<file path="src/rtl/fuzzy_pkg.sv">
// Shared fixed-point constants, FSM state type and mu clamp helper for the defuzzifier.
package fuzzy_pkg;

  // Q1.15 firing strength and Q7.0 singleton position widths
  localparam int unsigned Q15_W      = 16;
  localparam int unsigned Q7_W       = 8;
  // mu (<= 1.0) times a Q7.0 position always fits in 24 signed bits
  localparam int unsigned PROD_W     = 24;
  // quotient bits produced by the serial divider (one of them fractional)
  localparam int unsigned DIV_QUOT_W = 10;

  localparam logic [Q15_W-1:0] MU_ONE = 16'h8000;

  typedef enum logic [1:0] {
    StIdle,
    StAcc,
    StDiv,
    StDone
  } state_e;

  // Q1.15 codes above 1.0 are not meaningful strengths; pin them to 1.0
  function automatic logic [Q15_W-1:0] clamp_mu(input logic [Q15_W-1:0] mu);
    return (mu > MU_ONE) ? MU_ONE : mu;
  endfunction

endpackage

</file>
<file path="src/rtl/udiv_serial.sv">
// Restoring unsigned divider, one quotient bit per cycle.
// The start cycle already computes the first bit from the operand inputs, so
// QuotWidth bits are finished after QuotWidth cycles; done_o flags the final one
// and quot_o holds the result from the following cycle until the next start.
// The dividend must satisfy dividend < divisor * 2**QuotWidth, otherwise ovf_o is set.
module udiv_serial #(
  parameter int unsigned DvdWidth  = 29,
  parameter int unsigned DvsWidth  = 20,
  parameter int unsigned QuotWidth = 10
) (
  input  logic                 clk_i,
  input  logic                 rst_ni,
  input  logic                 start_i,
  input  logic [DvdWidth-1:0]  dividend_i,
  input  logic [DvsWidth-1:0]  divisor_i,
  output logic                 busy_o,
  output logic                 done_o,
  output logic [QuotWidth-1:0] quot_o,
  output logic                 ovf_o
);

  localparam int unsigned RemW = DvsWidth + 1;
  localparam int unsigned ExtW = DvdWidth + RemW;
  localparam int unsigned CntW = $clog2(QuotWidth + 1);

  logic [DvsWidth-1:0]  rem_q, rem_d, src_rem, src_dvs, dvs_q, trial;
  logic [QuotWidth-1:0] low_q, low_d, src_low, quot_q, quot_d, src_quot;
  logic [RemW-1:0]      shifted;
  logic [ExtW-1:0]      hi_ext, dvs_ext;
  logic [CntW-1:0]      cnt_q, cnt_d;
  logic                 busy_q, busy_d, ovf_q, ovf_d, fits, step;

  // One restoring step; on start the operands come straight from the inputs
  always_comb begin
    hi_ext   = {{RemW{1'b0}}, dividend_i} >> QuotWidth;
    dvs_ext  = {{(DvdWidth + 1){1'b0}}, divisor_i};
    src_rem  = start_i ? hi_ext[DvsWidth-1:0] : rem_q;
    src_low  = start_i ? dividend_i[QuotWidth-1:0] : low_q;
    src_dvs  = start_i ? divisor_i : dvs_q;
    src_quot = start_i ? '0 : quot_q;
    shifted  = {src_rem, src_low[QuotWidth-1]};
    fits     = shifted >= {1'b0, src_dvs};
    // shifted < 2*divisor, so after a successful subtract the remainder fits DvsWidth
    trial    = shifted[DvsWidth-1:0] - src_dvs;
    rem_d    = fits ? trial : shifted[DvsWidth-1:0];
    quot_d   = {src_quot[QuotWidth-2:0], fits};
    low_d    = {src_low[QuotWidth-2:0], 1'b0};
    ovf_d    = start_i ? (hi_ext >= dvs_ext) : ovf_q;
    step     = start_i || busy_q;
  end

  // Iteration counter and busy/done sequencing
  always_comb begin
    busy_d = busy_q;
    cnt_d  = cnt_q;
    done_o = busy_q && (cnt_q == CntW'(QuotWidth - 1));
    if (start_i) begin
      busy_d = 1'b1;
      cnt_d  = CntW'(1);
    end else if (done_o) begin
      busy_d = 1'b0;
      cnt_d  = '0;
    end else if (busy_q) begin
      cnt_d  = cnt_q + CntW'(1);
    end
  end

  // Divider datapath and control registers
  always_ff @(posedge clk_i or negedge rst_ni) begin
    if (!rst_ni) begin
      rem_q  <= '0;
      dvs_q  <= '0;
      low_q  <= '0;
      quot_q <= '0;
      ovf_q  <= 1'b0;
      busy_q <= 1'b0;
      cnt_q  <= '0;
    end else begin
      busy_q <= busy_d;
      cnt_q  <= cnt_d;
      if (step) begin
        rem_q  <= rem_d;
        dvs_q  <= src_dvs;
        low_q  <= low_d;
        quot_q <= quot_d;
        ovf_q  <= ovf_d;
      end
    end
  end

  assign busy_o = busy_q;
  assign quot_o = quot_q;
  assign ovf_o  = ovf_q;

endmodule

</file>
<file path="src/rtl/defuzz_wavg.sv">
// Weighted-average (singleton) defuzzifier: accumulates sum(mu*pos) and sum(mu)
// over a stream of rule terms, then divides serially and rounds to a Q7.0 output.
module defuzz_wavg
  import fuzzy_pkg::*;
#(
  parameter int unsigned MAX_TERMS = 16
) (
  input  logic             clk,
  input  logic             rst_n,
  input  logic             term_valid,
  output logic             term_ready,
  input  logic [Q15_W-1:0] term_mu,
  input  logic [Q7_W-1:0]  term_pos,
  input  logic             term_last,
  output logic             out_valid,
  input  logic             out_ready,
  output logic [Q7_W-1:0]  y,
  output logic             den_zero,
  output logic             trunc
);

  localparam int unsigned CW   = $clog2(MAX_TERMS);
  localparam int unsigned NumW = PROD_W + CW;
  localparam int unsigned DenW = Q15_W + CW;
  localparam int unsigned DvdW = NumW + 1;
  localparam int unsigned CntW = $clog2(MAX_TERMS + 1);

  state_e                   state_q, state_d;
  logic signed [NumW-1:0]   num_q, num_d;
  logic [DenW-1:0]          den_q, den_d;
  logic [CntW-1:0]          cnt_q, cnt_d, idx;
  logic                     trunc_q, trunc_d;

  logic [Q15_W-1:0]         mu_c;
  logic signed [PROD_W-1:0] prod;
  logic                     accept, hit_max, last_eff;

  logic                     num_neg, den_is_zero;
  logic [NumW-1:0]          num_mag;
  logic [DvdW-1:0]          dividend;
  logic                     div_start, div_busy, div_done, div_ovf;
  logic [DIV_QUOT_W-1:0]    quot;
  logic [DIV_QUOT_W:0]      rnd, mag;
  logic [Q7_W-1:0]          y_sat;

  // Term datapath: clamped strength, signed product, truncation detection
  always_comb begin
    mu_c     = clamp_mu(term_mu);
    prod     = PROD_W'($signed({1'b0, mu_c})) * PROD_W'($signed(term_pos));
    accept   = term_valid && term_ready;
    idx      = (state_q == StIdle) ? '0 : cnt_q;
    hit_max  = (idx == CntW'(MAX_TERMS - 1));
    last_eff = term_last || hit_max;
  end

  // FSM next state and accumulator updates
  always_comb begin
    state_d    = state_q;
    num_d      = num_q;
    den_d      = den_q;
    cnt_d      = cnt_q;
    trunc_d    = trunc_q;
    term_ready = 1'b0;
    unique case (state_q)
      StIdle: begin
        term_ready = 1'b1;
        if (accept) begin
          num_d   = NumW'(prod);
          den_d   = DenW'(mu_c);
          cnt_d   = CntW'(1);
          trunc_d = hit_max && !term_last;
          state_d = last_eff ? StDiv : StAcc;
        end
      end
      StAcc: begin
        term_ready = 1'b1;
        if (accept) begin
          num_d   = num_q + NumW'(prod);
          den_d   = den_q + DenW'(mu_c);
          cnt_d   = cnt_q + CntW'(1);
          trunc_d = hit_max && !term_last;
          state_d = last_eff ? StDiv : StAcc;
        end
      end
      StDiv: begin
        if (div_done) state_d = StDone;
      end
      StDone: begin
        if (out_ready) state_d = StIdle;
      end
      default: state_d = StIdle;
    endcase
  end

  // State and accumulator registers; reset abandons any transaction in flight
  always_ff @(posedge clk or negedge rst_n) begin
    if (!rst_n) begin
      state_q <= StIdle;
      num_q   <= '0;
      den_q   <= '0;
      cnt_q   <= '0;
      trunc_q <= 1'b0;
    end else begin
      state_q <= state_d;
      num_q   <= num_d;
      den_q   <= den_d;
      cnt_q   <= cnt_d;
      trunc_q <= trunc_d;
    end
  end

  // Divider operands: 2*|num| gives the quotient one fractional bit
  always_comb begin
    num_neg   = num_q[NumW-1];
    num_mag   = num_neg ? ($unsigned(~num_q) + NumW'(1)) : $unsigned(num_q);
    dividend  = {num_mag, 1'b0};
    div_start = (state_q == StDiv) && !div_busy;
  end

  udiv_serial #(
    .DvdWidth  (DvdW),
    .DvsWidth  (DenW),
    .QuotWidth (DIV_QUOT_W)
  ) u_div (
    .clk_i      (clk),
    .rst_ni     (rst_n),
    .start_i    (div_start),
    .dividend_i (dividend),
    .divisor_i  (den_q),
    .busy_o     (div_busy),
    .done_o     (div_done),
    .quot_o     (quot),
    .ovf_o      (div_ovf)
  );

  // Round half away from zero on the magnitude, re-apply sign, saturate.
  // num/den and the quotient are frozen in DONE, so the result holds under backpressure.
  always_comb begin
    rnd         = {1'b0, quot} + (DIV_QUOT_W + 1)'(1);
    mag         = rnd >> 1;
    den_is_zero = (den_q == '0);
    if (!num_neg) begin
      y_sat = (div_ovf || mag > (DIV_QUOT_W + 1)'(127)) ? 8'h7f : mag[Q7_W-1:0];
    end else begin
      y_sat = (div_ovf || mag > (DIV_QUOT_W + 1)'(128)) ? 8'h80 : (~mag[Q7_W-1:0] + 8'd1);
    end
    out_valid = (state_q == StDone);
    den_zero  = out_valid && den_is_zero;
    y         = (out_valid && !den_is_zero) ? y_sat : '0;
    trunc     = trunc_q;
  end

endmodule

</file>
<file path="config.mk">
export PLATFORM = ihp-sg13g2
export DESIGN_NAME = defuzz_wavg
export DESIGN_NICKNAME = d
export VERILOG_FILES = /design/src/rtl/fuzzy_pkg.sv /design/src/rtl/udiv_serial.sv /design/src/rtl/defuzz_wavg.sv
export SDC_FILE = /design/constraint.sdc
export NUM_CORES = 1
export LEC_CHECK = 0
export ABC_AREA = 1
export BUFFER_PORTS_ARGS = -buffer_cell sg13g2_buf_2
export CAP_MARGIN = 20
export CELL_PAD_IN_SITES_DETAIL_PLACEMENT = 0
export CELL_PAD_IN_SITES_GLOBAL_PLACEMENT = 1
export CORE_UTILIZATION = 53
export DETAILED_ROUTE_END_ITERATION = 8
export PLACE_DENSITY_LB_ADDON = 0.3
export SLEW_MARGIN = 30
export SYNTH_ARGS = -nofsm -noshare
export SYNTH_HDL_FRONTEND = slang
export SYNTH_HIERARCHICAL = 1
export SYNTH_SLANG_ARGS = --single-unit
</file>
<file path="constraint.sdc">
create_clock -name clk -period 11.3 [get_ports clk]
set_clock_uncertainty 0.15 [all_clocks]
set_input_delay 3.39 -clock clk [delete_from_list [all_inputs] [get_ports clk]]
set_output_delay 3.39 -clock clk [all_outputs]
set_load 0.03 [all_outputs]
</file>
==> impl_metrics.env, run 1 <==
export IMPL_viasPerCell=5.93
export IMPL_antenna_left=0
export IMPL_grt_pass1_wl_mm=84.0
export IMPL_power_density_mw_per_mm2=129
export IMPL_drv_slew=0
export IMPL_highest_layer="Metal5"
export IMPL_required_ps=11400
export IMPL_ir_drop_uv=3110
export IMPL_postSynthAreaPerCell_sq_um=11.3
export IMPL_insertion_delay_ps=370
export IMPL_tns_ps=0
export IMPL_period_needed_ps=7760
export IMPL_drt_wl_total_mm=52.4
export IMPL_cts_reportedPaths_clkPinSlew_ps=20
export IMPL_synth_top_flop_cell="dfrbpq_1"
export IMPL_cts_hold_buf=0
export IMPL_grt_overflow=0
export IMPL_n_fill_cell=2862
export IMPL_clock_path_buffers=3
export IMPL_dp_hpwl_mm=43.0
export IMPL_max_slew_margin_pct=77.7
export IMPL_rows=57
export IMPL_core_sq_mm=0.0472
export IMPL_critPathLaunchType="primary input"
export IMPL_min_period_over_period_pct=68.7
export IMPL_yosysUniqueCellTypes=40
export IMPL_dp_cells=2282
export IMPL_cts_tree="built"
export IMPL_nets=2362
export IMPL_p_leak_nw=1390
export IMPL_dieArea_sq_mm=0.0646
export IMPL_drive_gt1_share_pct=10.0
export IMPL_worst_pin_slew_ps=559
export IMPL_ioPinCount=41
export IMPL_rsz0062_at_grt="false"
export IMPL_critPathBufInv=5
export IMPL_wl_metal4_mm=2.22
export IMPL_antenna_found_initial=0
export IMPL_crit_path_end_kind="flip-flop"
export IMPL_arrival_ps=7860
export IMPL_drv_fanout=1
export IMPL_place_congestion=0.484
export IMPL_firstDrtPassIters=5
export IMPL_htreeDepth=5
export IMPL_drc_errors=0
export IMPL_cp_top_family="simple AND/OR/NAND/NOR gates"
export IMPL_syn_to_final_growth_pct=4.74
export IMPL_layout_cells_non_filler=2338
export IMPL_finalSetupViolCount=0
export IMPL_critPathKind="primary input to flip-flop"
export IMPL_die_w_um=254
export IMPL_drt_initial_drc_count=703
export IMPL_wl_per_cell_um=22.4
export IMPL_numPortBuffers=40
export IMPL_cts_buffers=49
export IMPL_num_tap_cells=0
export IMPL_final_cell_area_sq_mm=0.0267
export IMPL_grt_pass1_vias=13654
export IMPL_grt_usage_pct=10.7
export IMPL_hold_violations=0
export IMPL_chipHeight_um=254
export IMPL_n_antenna_cell=0
export IMPL_cts_root_buffer="buf_8"
export IMPL_hp_class="flip-flop to flip-flop"
export IMPL_cap_violations=0
export IMPL_cts_sinks=121
export IMPL_yosysWarnings=4
export IMPL_violations="fanout limit"
export IMPL_synth_seq_area_share_pct=23.3
export IMPL_synth_net_count=2275
export IMPL_cp_common_cell="nand2_2"
export IMPL_route_metal3_wl_mm=22.3
export IMPL_ctsResizeCount=0
export IMPL_initial_core_util_pct=54.0
export IMPL_critPathSlowestCell="buf_1"
export IMPL_status="finished, violations left"
export IMPL_wl_metal2_mm=27.8
export IMPL_placed_area_sq_mm=0.0251
export IMPL_grt_max_degree=17
export IMPL_vias=13856
export IMPL_syn_inst=2246
export IMPL_crit_fanout=8
export IMPL_max_freq_ghz=0.129
export IMPL_yosys_register_bits=121
export IMPL_cts_setup_buffers=0
export IMPL_critPathMaxStageDelay_ps=280
export IMPL_synth_area_sq_mm=0.0255
==> worst paths after layout <==
check / slack [ps] / endpoint / from / cells past startpoint
setup / recovery: 3540 / num_q[27]$_DFFE_PN0P_ / term_mu[15] / 44
hold / removal: 140 / cnt_q[1]$_DFFE_PN0P_ / cnt_q[1]$_DFFE_PN0P_ / 2
setup reg to reg: 6540 / u_div/rem_q[11]$_DFFE_PN0P_ / num_q[1]$_DFFE_PN0P_ / 39
hold reg to reg: 140 / cnt_q[1]$_DFFE_PN0P_ / cnt_q[1]$_DFFE_PN0P_ / 2
max in group asynchronous: 6800 / num_q[6]$_DFFE_PN0P_ / rst_n / 5
min in group asynchronous: 3150 / u_div/rem_q[10]$_DFFE_PN0P_ / rst_n / 1
==> power by group <==
part	total, mW	switching, mW	internal, mW
clock network	0.594	0.172	0.421
logic	1.86	1.16	0.704
registers	0.992	0.114	0.878
total	3.45	1.44	2.00
==> kinds of logic after synthesis <==
| group | count (synthesis) | synth area share, % |
|---|---|---|
| compound gates | 341 | 12.7 |
| xor+xnor | 271 | 15.4 |
| buf+inv | 364 | 11.5 |
| flops | 121 | 23.3 |
| mux | 1 | 0.0712 |
| other cells | 1 | 0.0285 |
| simple gates | 1147 | 37.0 |
==> metal layers <==
layer	GRT usage, %	vias up
Metal3	16.7	335
Metal1	-	7312
Metal5	0	-
Metal4	0.315	2
Metal2	26.8	6207
==> cells in the mapped netlist, types with 5 or more instances <==
cell	instances	area share, %
nor2_1	290	8.3
xnor2_1	167	9.5
inv_1	242	5.2
nand2b_1	59	2.1
a22oi_1	24	1.0
inv_4	7	0.30
xor2_1	104	5.9
dfrbpq_1	121	23
buf_4	14	0.80
nand2b_2	6	0.34
nand3b_1	14	0.70
and2_1	20	0.71
nor3_1	28	1.0
a21oi_1	142	5.1
nand2_2	80	3.4
inv_2	18	0.51
nand3_1	125	4.5
nand2_1	433	12
buf_2	12	0.43
nor4_1	8	0.34
a21oi_2	5	0.28
nor2_2	21	0.90
a21o_1	13	0.65
nor2b_1	47	1.7
o21ai_1	154	5.5
buf_8	24	2.2
nand4_1	5	0.21
buf_1	41	1.2
==> layout by cell type (no fill, tap or decap), types with 28 or more instances in the layout <==
cell and instances:
nor3_1 28, buf_1 91, nand2b_1 59, dfrbpq_1 121
inv_1 249, xor2_1 104, buf_8 33, nor2_1 290
buf_2 40, xnor2_1 167, nor2b_1 47, o21ai_1 154
nand2_1 433, nand2_2 80, nand3_1 125, a21oi_1 142
==> worst reg2reg max path, delay by kind of cell, from the launching register on <==
kind	cells	stage delay [ps]
flip-flops	1	160
buffers and inverters	7	590
AND/OR/NAND/NOR	30	3350
XOR/XNOR	1	190
AO/OA/AOI/OAI	1	190
==> state kept, by name, indices dropped and copies added (netlist names) <==
| name | count |
|---|---|
| num_q | 28 |
| u_div/rem_q | 20 |
| u_div/quot_o | 10 |
| u_div/dvs_q | 20 |
| cnt_q | 5 |
| trunc | 1 |
| state_q | 2 |
| u_div/ovf_o | 1 |
| den_q | 20 |
| u_div/low_q | 9 |
| u_div/cnt_q | 4 |
| u_div/busy_o | 1 |
==> area by class of cell <==
type | instances | area [sq um] | area share, %
repair buffers | 131 | 1020 | 3.84
tie cells | 1 | 7.26 | 0.0272
inverters | 269 | 1580 | 5.91
flip-flops and latches | 121 | 5930 | 22.2
multi-input cells | 1760 | 16600 | 62.2
clock inverters | 7 | 38.1 | 0.143
clock buffers | 49 | 1500 | 5.64
==> per-stage QoR <==
stage | hold WS [ps] | worst slack, ps | power (mW) | utilization, %
floorplan | 112 | 4200 | 2.51 | -
global placement | 127 | 3350 | 2.80 | 53.3
detailed placement | 131 | 3240 | 2.84 | 53.3
CTS | 139 | 3610 | 3.44 | 56.6
global route | 156 | 3070 | 3.73 | 56.6
finish | 141 | 3540 | 3.45 | 56.6
No activity file was read; power rests on OpenSTA's default activity.
==> run 2: changes to the inputs <==
--- a/config.mk
+++ b/config.mk
@@ -5,12 +5,12 @@
 export SDC_FILE = /design/constraint.sdc
 export NUM_CORES = 1
 export LEC_CHECK = 0
-export ABC_AREA = 1
+export ABC_AREA = 0
 export BUFFER_PORTS_ARGS = -buffer_cell sg13g2_buf_2
 export CAP_MARGIN = 20
 export CELL_PAD_IN_SITES_DETAIL_PLACEMENT = 0
 export CELL_PAD_IN_SITES_GLOBAL_PLACEMENT = 1
-export CORE_UTILIZATION = 53
+export CORE_UTILIZATION = 50
 export DETAILED_ROUTE_END_ITERATION = 8
 export PLACE_DENSITY_LB_ADDON = 0.3
 export SLEW_MARGIN = 30
==> constraint.sdc (replaced) <==
create_clock -name clk -period 7.2 [get_ports clk]
set_clock_uncertainty 0.15 [all_clocks]
set_input_delay 2.16 -clock clk [delete_from_list [all_inputs] [get_ports clk]]
set_output_delay 2.16 -clock clk [all_outputs]
set_load 0.03 [all_outputs]
==> run 2 against run 1 <==
- routed wire length grew 35%
- highest routed layer unchanged
- utilization decreased by 4.1 points
- setup slack worse by 3200 ps
- die area rose by 29%
- largest cell class unchanged
- first-iteration DRC count up 84%
- sequential cell count unchanged
- register-to-register slack worse by 4700 ps
- the flow still finishes with violations (fanout limit)
- sequential share of layout area down 4.4 points
- area after synthesis up 27%
==> impl_metrics.env, run 2 <==
export IMPL_required_ps=7290
export IMPL_drv_fanout=1
export IMPL_chipHeight_um=289
export IMPL_placed_area_sq_mm=0.0315
export IMPL_period_needed_ps=6880
export IMPL_n_antenna_cell=0
export IMPL_cts_sinks=121
export IMPL_synthTopCellsByArea="dfrbpq_1, nand2_1, o21ai_1, xnor2_1, a21oi_1"
export IMPL_nets=2854
export IMPL_critPathSlowestCell="o21ai_1"
export IMPL_viasPerCell=6.70
export IMPL_max_freq_ghz=0.145
export IMPL_yosysWarnings=4
export IMPL_cts_reportedPaths_clkPinSlew_ps=30
export IMPL_initial_core_util_pct=51.0
export IMPL_synth_net_count=2793
export IMPL_cts_root_buffer="buf_8"
export IMPL_violations="fanout limit"
export IMPL_internal_power_mw=3.44
export IMPL_finalSetupViolCount=0
export IMPL_drt_wl_total_mm=70.5
export IMPL_total_power_mw=5.95
export IMPL_clock_path_buffers=3
export IMPL_final_cell_area_sq_mm=0.0332
export IMPL_ir_drop_uv=9560
export IMPL_wl_per_cell_um=24.9
export IMPL_p_clk_share_pct=15.7
export IMPL_power_frac_comb_pct=57.8
export IMPL_grt_pass1_wl_mm=112
export IMPL_yosys_cell_count_top_type="nand2_1"
export IMPL_largest_reg_flops=28
export IMPL_numPortBuffers=40
export IMPL_grt_max_degree=17
export IMPL_hold_violations=0
export IMPL_antenna_left=0
export IMPL_arrival_ps=6970
export IMPL_num_tap_cells=0
export IMPL_cts_buffers=49
export IMPL_cap_violations=0
export IMPL_min_period_over_period_pct=95.5
export IMPL_ys_top_cells_by_count="nand2_1, o21ai_1, nor2_1"
export IMPL_vias=18952
export IMPL_synth_top_area_share_pct=18.4
export IMPL_switching_share_pct=42.2
export IMPL_grt_pass1_vias=18003
export IMPL_grt_usage_pct=10.8
export IMPL_grt_overflow=0
export IMPL_mostFrequentLayoutCells="nand2_1, o21ai_1, buf_1"
export IMPL_worst_pin_slew_ps=534
export IMPL_dieArea_sq_mm=0.0835
export IMPL_critPathKind="primary input to flip-flop"
export IMPL_cts_tree="built"
export IMPL_crit_fanout=7
export IMPL_final_common_cell="nand2_1"
export IMPL_htreeDepth=5
export IMPL_synth_area_sq_mm=0.0323
export IMPL_status="finished, violations left"
export IMPL_antenna_found_initial=0
export IMPL_drc_errors=0
export IMPL_largest_register="num_q"
export IMPL_syn_to_final_growth_pct=2.87
export IMPL_critPathLaunchType="primary input"
export IMPL_crit_path_end_kind="flip-flop"
export IMPL_hp_class="flip-flop to flip-flop"
export IMPL_post_synth_top_area_cell="dfrbpq_1"
export IMPL_dp_hpwl_mm=57.4
export IMPL_drt_initial_drc_count=1291
export IMPL_syn_inst=2764
export IMPL_insertion_delay_ps=380
export IMPL_p_sw_mw=2.51
export IMPL_p_leak_nw=2010
export IMPL_die_w_um=289
export IMPL_power_density_mw_per_mm2=179
export IMPL_yosysUniqueCellTypes=44
export IMPL_postSynthAreaPerCell_sq_um=11.7
export IMPL_yosys_register_bits=121
export IMPL_drive_gt1_share_pct=6.29
export IMPL_cp_common_cell="o21ai_1"
export IMPL_ioPinCount=41
export IMPL_synth_seq_area_share_pct=18.4
export IMPL_firstDrtPassIters=5
export IMPL_rows=66
export IMPL_synth_top_flop_cell="dfrbpq_1"
export IMPL_drv_slew=0
export IMPL_max_slew_margin_pct=78.7
export IMPL_critPathMaxStageDelay_ps=270
export IMPL_place_congestion=0.506
export IMPL_core_sq_mm=0.0632
export IMPL_seq_power_share_pct=26.4
-- run 2: cell count changes after synthesis, moves of 47 or more --
cell / previous run / this run
nor2_1: 290 / 228
a22oi_1: 24 / 77
mux2_1: 1 / 67
a21o_1: 13 / 60
and2_1: 20 / 96
nand2_1: 433 / 332
a21oi_1: 142 / 217
buf_1: 41 / 195
nand2_2: 80 / 5
o21ai_1: 154 / 255
a221oi_1: 3 / 73
inv_1: 242 / 123
nor3_1: 28 / 93
-- run 2: what timing repair did --
item                       in CTS  in global routing
resized for setup               0                  5
setup buffers                   0                 19
setup endpoints to repair       0                  6
hold buffers                    0                  0
-- run 2: per-layer routing --
metal	global-route usage [%]	wire length, um
Metal5	0	50
Metal4	0.394	3360
Metal3	17.4	31200
Metal2	26.2	35800
-- run 2: path summary, 6_finish.rpt --
path	to	slack, ps	cells past startpoint	from
setup / recovery	num_q[22]$_DFFE_PN0P_	320	32	term_mu[3]
hold / removal	u_div/quot_o[9]$_DFFE_PN0P_	150	2	u_div/quot_o[9]$_DFFE_PN0P_
setup reg to reg	u_div/rem_q[8]$_DFFE_PN0P_	1870	28	num_q[0]$_DFFE_PN0P_
hold reg to reg	u_div/quot_o[9]$_DFFE_PN0P_	150	2	u_div/quot_o[9]$_DFFE_PN0P_
max in group asynchronous	num_q[12]$_DFFE_PN0P_	4020	5	rst_n
min in group asynchronous	u_div/dvs_q[15]$_DFFE_PN0P_	1850	1	rst_n
-- run 2: power groups by stage --
stage	clock, mW	combinational, mW	sequential (mW)
after floorplan	0	2.91	1.46
after global placement	0	3.27	1.57
after detailed placement	0	3.35	1.58
after CTS	0.940	3.38	1.57
after global routing	0.976	3.81	1.60
final	0.936	3.44	1.57
-- run 2: through the flow --
step                      hold slack [ps]  TNS (ps)  setup WS [ps]  std cells  util [%]
after floorplan                       116         0            727       2764         -
after global placement                143         0            172       2755      49.8
after detailed placement              145     -46.9          -46.9       2755      49.8
after CTS                             153         0            343       2811      52.2
after global routing                  181     -20.7          -15.7       2830      52.5
final                                 153         0            321       2830      52.5
-- run 2: final cells by class --
type,instances,area [sq um]
Clock buffer,49,1500
Fill cell,3877,30000
Sequential cell,121,5930
Tie cell,1,7.26
Multi-Input combinational cell,2214,22600
Timing Repair Buffer,312,2420
Clock inverter,7,38.1
Inverter,126,700
-- run 2: cell families after synthesis --
family                 synth area share [%]
multiplexers                           4.02
AND/OR/NAND/NOR                        34.3
XOR/XNOR                               9.49
AO/OA/AOI/OAI                          22.1
buffers and inverters                  11.6
flip-flops                             18.4
other                                0.0225
-- run 2: critical path: cells and delay by family --
family,cells,cell delay [ps]
compound gates,18,2570
buf+inv,4,470
mux,2,370
xor+xnor,4,700
simple gates,4,720
==> run 3: changes to the inputs <==
--- a/config.mk
+++ b/config.mk
@@ -11,8 +11,10 @@
 export CELL_PAD_IN_SITES_DETAIL_PLACEMENT = 0
 export CELL_PAD_IN_SITES_GLOBAL_PLACEMENT = 1
 export CORE_UTILIZATION = 50
+export CTS_CLUSTER_SIZE = 7
 export DETAILED_ROUTE_END_ITERATION = 8
 export PLACE_DENSITY_LB_ADDON = 0.3
+export RECOVER_POWER = 25
 export SLEW_MARGIN = 30
 export SYNTH_ARGS = -nofsm -noshare
 export SYNTH_HDL_FRONTEND = slang
==> run 3 against run 2 <==
- the run still ends with fanout limit unresolved
- global-route usage unchanged
- via count grew 0.33%
- cell area about the same
- first-iteration DRC count down 2.1%
- utilization decreased by 0.052 points
- critical path type unchanged
- largest power group unchanged
==> impl_metrics.env, run 3 (same netlist as run 2, synthesis figures left out) <==
export IMPL_drc_errors=0
export IMPL_multi_input_area_sq_mm=0.0226
export IMPL_dp_cells=2755
export IMPL_required_ps=7290
export IMPL_wl_per_cell_um=24.9
export IMPL_cp_common_cell="o21ai_1"
export IMPL_worst_slack_ps=318
export IMPL_cap_violations=0
export IMPL_antenna_left=0
export IMPL_chipHeight_um=289
export IMPL_ir_drop_uv=9520
export IMPL_hp_class="flip-flop to flip-flop"
export IMPL_cts_buffers=49
export IMPL_max_freq_ghz=0.145
export IMPL_grt_usage_pct=10.8
export IMPL_period_needed_ps=6880
export IMPL_nets=2854
export IMPL_n_fill_cell=3879
export IMPL_core_sq_mm=0.0632
export IMPL_final_common_cell="nand2_1"
export IMPL_vias=19014
export IMPL_switching_share_pct=42.2
export IMPL_die_w_um=289
export IMPL_cts_root_buffer="buf_8"
export IMPL_cts_tree="built"
export IMPL_violations="fanout limit"
export IMPL_antenna_found_initial=0
export IMPL_mostFrequentLayoutCells="nand2_1, o21ai_1, buf_1"
export IMPL_clock_path_buffers=3
export IMPL_crit_path_end_kind="flip-flop"
export IMPL_worst_pin_slew_ps=531
export IMPL_min_period_over_period_pct=95.6
export IMPL_arrival_ps=6970
export IMPL_grt_max_degree=17
export IMPL_crit_fanout=7
export IMPL_total_power_mw=5.95
export IMPL_critPathLaunchType="primary input"
export IMPL_syn_to_final_growth_pct=2.77
export IMPL_final_seq_area_sq_mm=0.00593
export IMPL_cts_reportedPaths_clkPinSlew_ps=30
export IMPL_seq_power_share_pct=26.4
export IMPL_critPathKind="primary input to flip-flop"
export IMPL_max_slew_margin_pct=78.8
export IMPL_drt_wl_total_mm=70.5
export IMPL_power_density_mw_per_mm2=179
export IMPL_initial_core_util_pct=51.0
export IMPL_numPortBuffers=40
export IMPL_n_antenna_cell=0
export IMPL_p_sw_mw=2.51
export IMPL_finalSetupViolCount=0
export IMPL_drv_fanout=1
export IMPL_rows=66
export IMPL_grt_overflow=0
export IMPL_drt_initial_drc_count=1264
export IMPL_num_tap_cells=0
export IMPL_layout_cells_non_filler=2830
export IMPL_firstDrtPassIters=5
export IMPL_utilization_pct=52.4
export IMPL_largest_reg_flops=28
export IMPL_insertion_delay_ps=380
export IMPL_power_frac_comb_pct=57.8
export IMPL_critPathMaxStageDelay_ps=270
export IMPL_grt_pass1_wl_mm=112
export IMPL_dp_hpwl_mm=57.4
export IMPL_p_clk_share_pct=15.8
export IMPL_dieArea_sq_mm=0.0835
export IMPL_tns_ps=0
export IMPL_drv_slew=0
export IMPL_drive_gt1_share_pct=6.01
export IMPL_p_leak_nw=2010
export IMPL_hold_violations=0
export IMPL_cts_hold_buf=0
export IMPL_cts_sinks=121
export IMPL_htreeDepth=5
export IMPL_preCtsSetupSlack_ps=-46.9
export IMPL_place_congestion=0.506
export IMPL_critPathSlowestCell="o21ai_1"
export IMPL_status="finished, violations left"
export IMPL_internal_power_mw=3.43
export IMPL_ioPinCount=41
export IMPL_grt_pass1_vias=18003
export IMPL_viasPerCell=6.72
export IMPL_largest_register="num_q"
run 3: path summary, 6_finish.rpt:
kind	cells past startpoint	end	slack, ps	startpoint
max	32	num_q[22]$_DFFE_PN0P_	320	term_mu[3]
min	2	u_div/quot_o[9]$_DFFE_PN0P_	150	u_div/quot_o[9]$_DFFE_PN0P_
max reg2reg	28	u_div/rem_q[8]$_DFFE_PN0P_	1880	num_q[0]$_DFFE_PN0P_
min reg2reg	2	u_div/quot_o[9]$_DFFE_PN0P_	150	u_div/quot_o[9]$_DFFE_PN0P_
max in group asynchronous	5	num_q[12]$_DFFE_PN0P_	3950	rst_n
min in group asynchronous	1	u_div/dvs_q[15]$_DFFE_PN0P_	1910	rst_n
run 3: metrics by stage:
step           area, sq um  hold slack, ps
4_1_cts              33000             153
6_report             33200             153
3_3_place_gp         31500             143
3_5_place_dp         31500             145
5_1_grt              33200             181
2_1_floorplan        32300             116
run 3: critical path: cells and delay by family:
family,cells,cell delay [ps]
multiplexers,2,370
buffers and inverters,4,470
AO/OA/AOI/OAI,18,2570
AND/OR/NAND/NOR,4,710
XOR/XNOR,4,700
run 3: final cells by class:
class / count / share of cell area, %
Clock buffer: 49 / 4.54
Sequential cell: 121 / 17.9
Timing Repair Buffer: 312 / 7.28
Tie cell: 1 / 0.0219
Inverter: 126 / 2.11
Multi-Input combinational cell: 2214 / 68.0
Clock inverter: 7 / 0.115
run 3: what timing repair did:
action	CTS	global route
resized for setup	0	5
endpoints found under the setup margin	0	6
setup buffers	0	19
run 3: metal layers:
layer	vias up	track usage (%)	wire, um
Metal2	8709	26.2	35700
Metal4	0	0.394	3510
Metal3	618	17.4	31300
Metal1	9687	-	-
Metal5	-	0	0
run 3: power groups by stage:
stage                     sequential [mW]  combinational, mW  clock (mW)
after floorplan                      1.46               2.91           0
after global placement               1.57               3.27           0
after detailed placement             1.58               3.35           0
after CTS                            1.57               3.38       0.940
after global routing                 1.60               3.80       0.976
final                                1.57               3.44       0.937
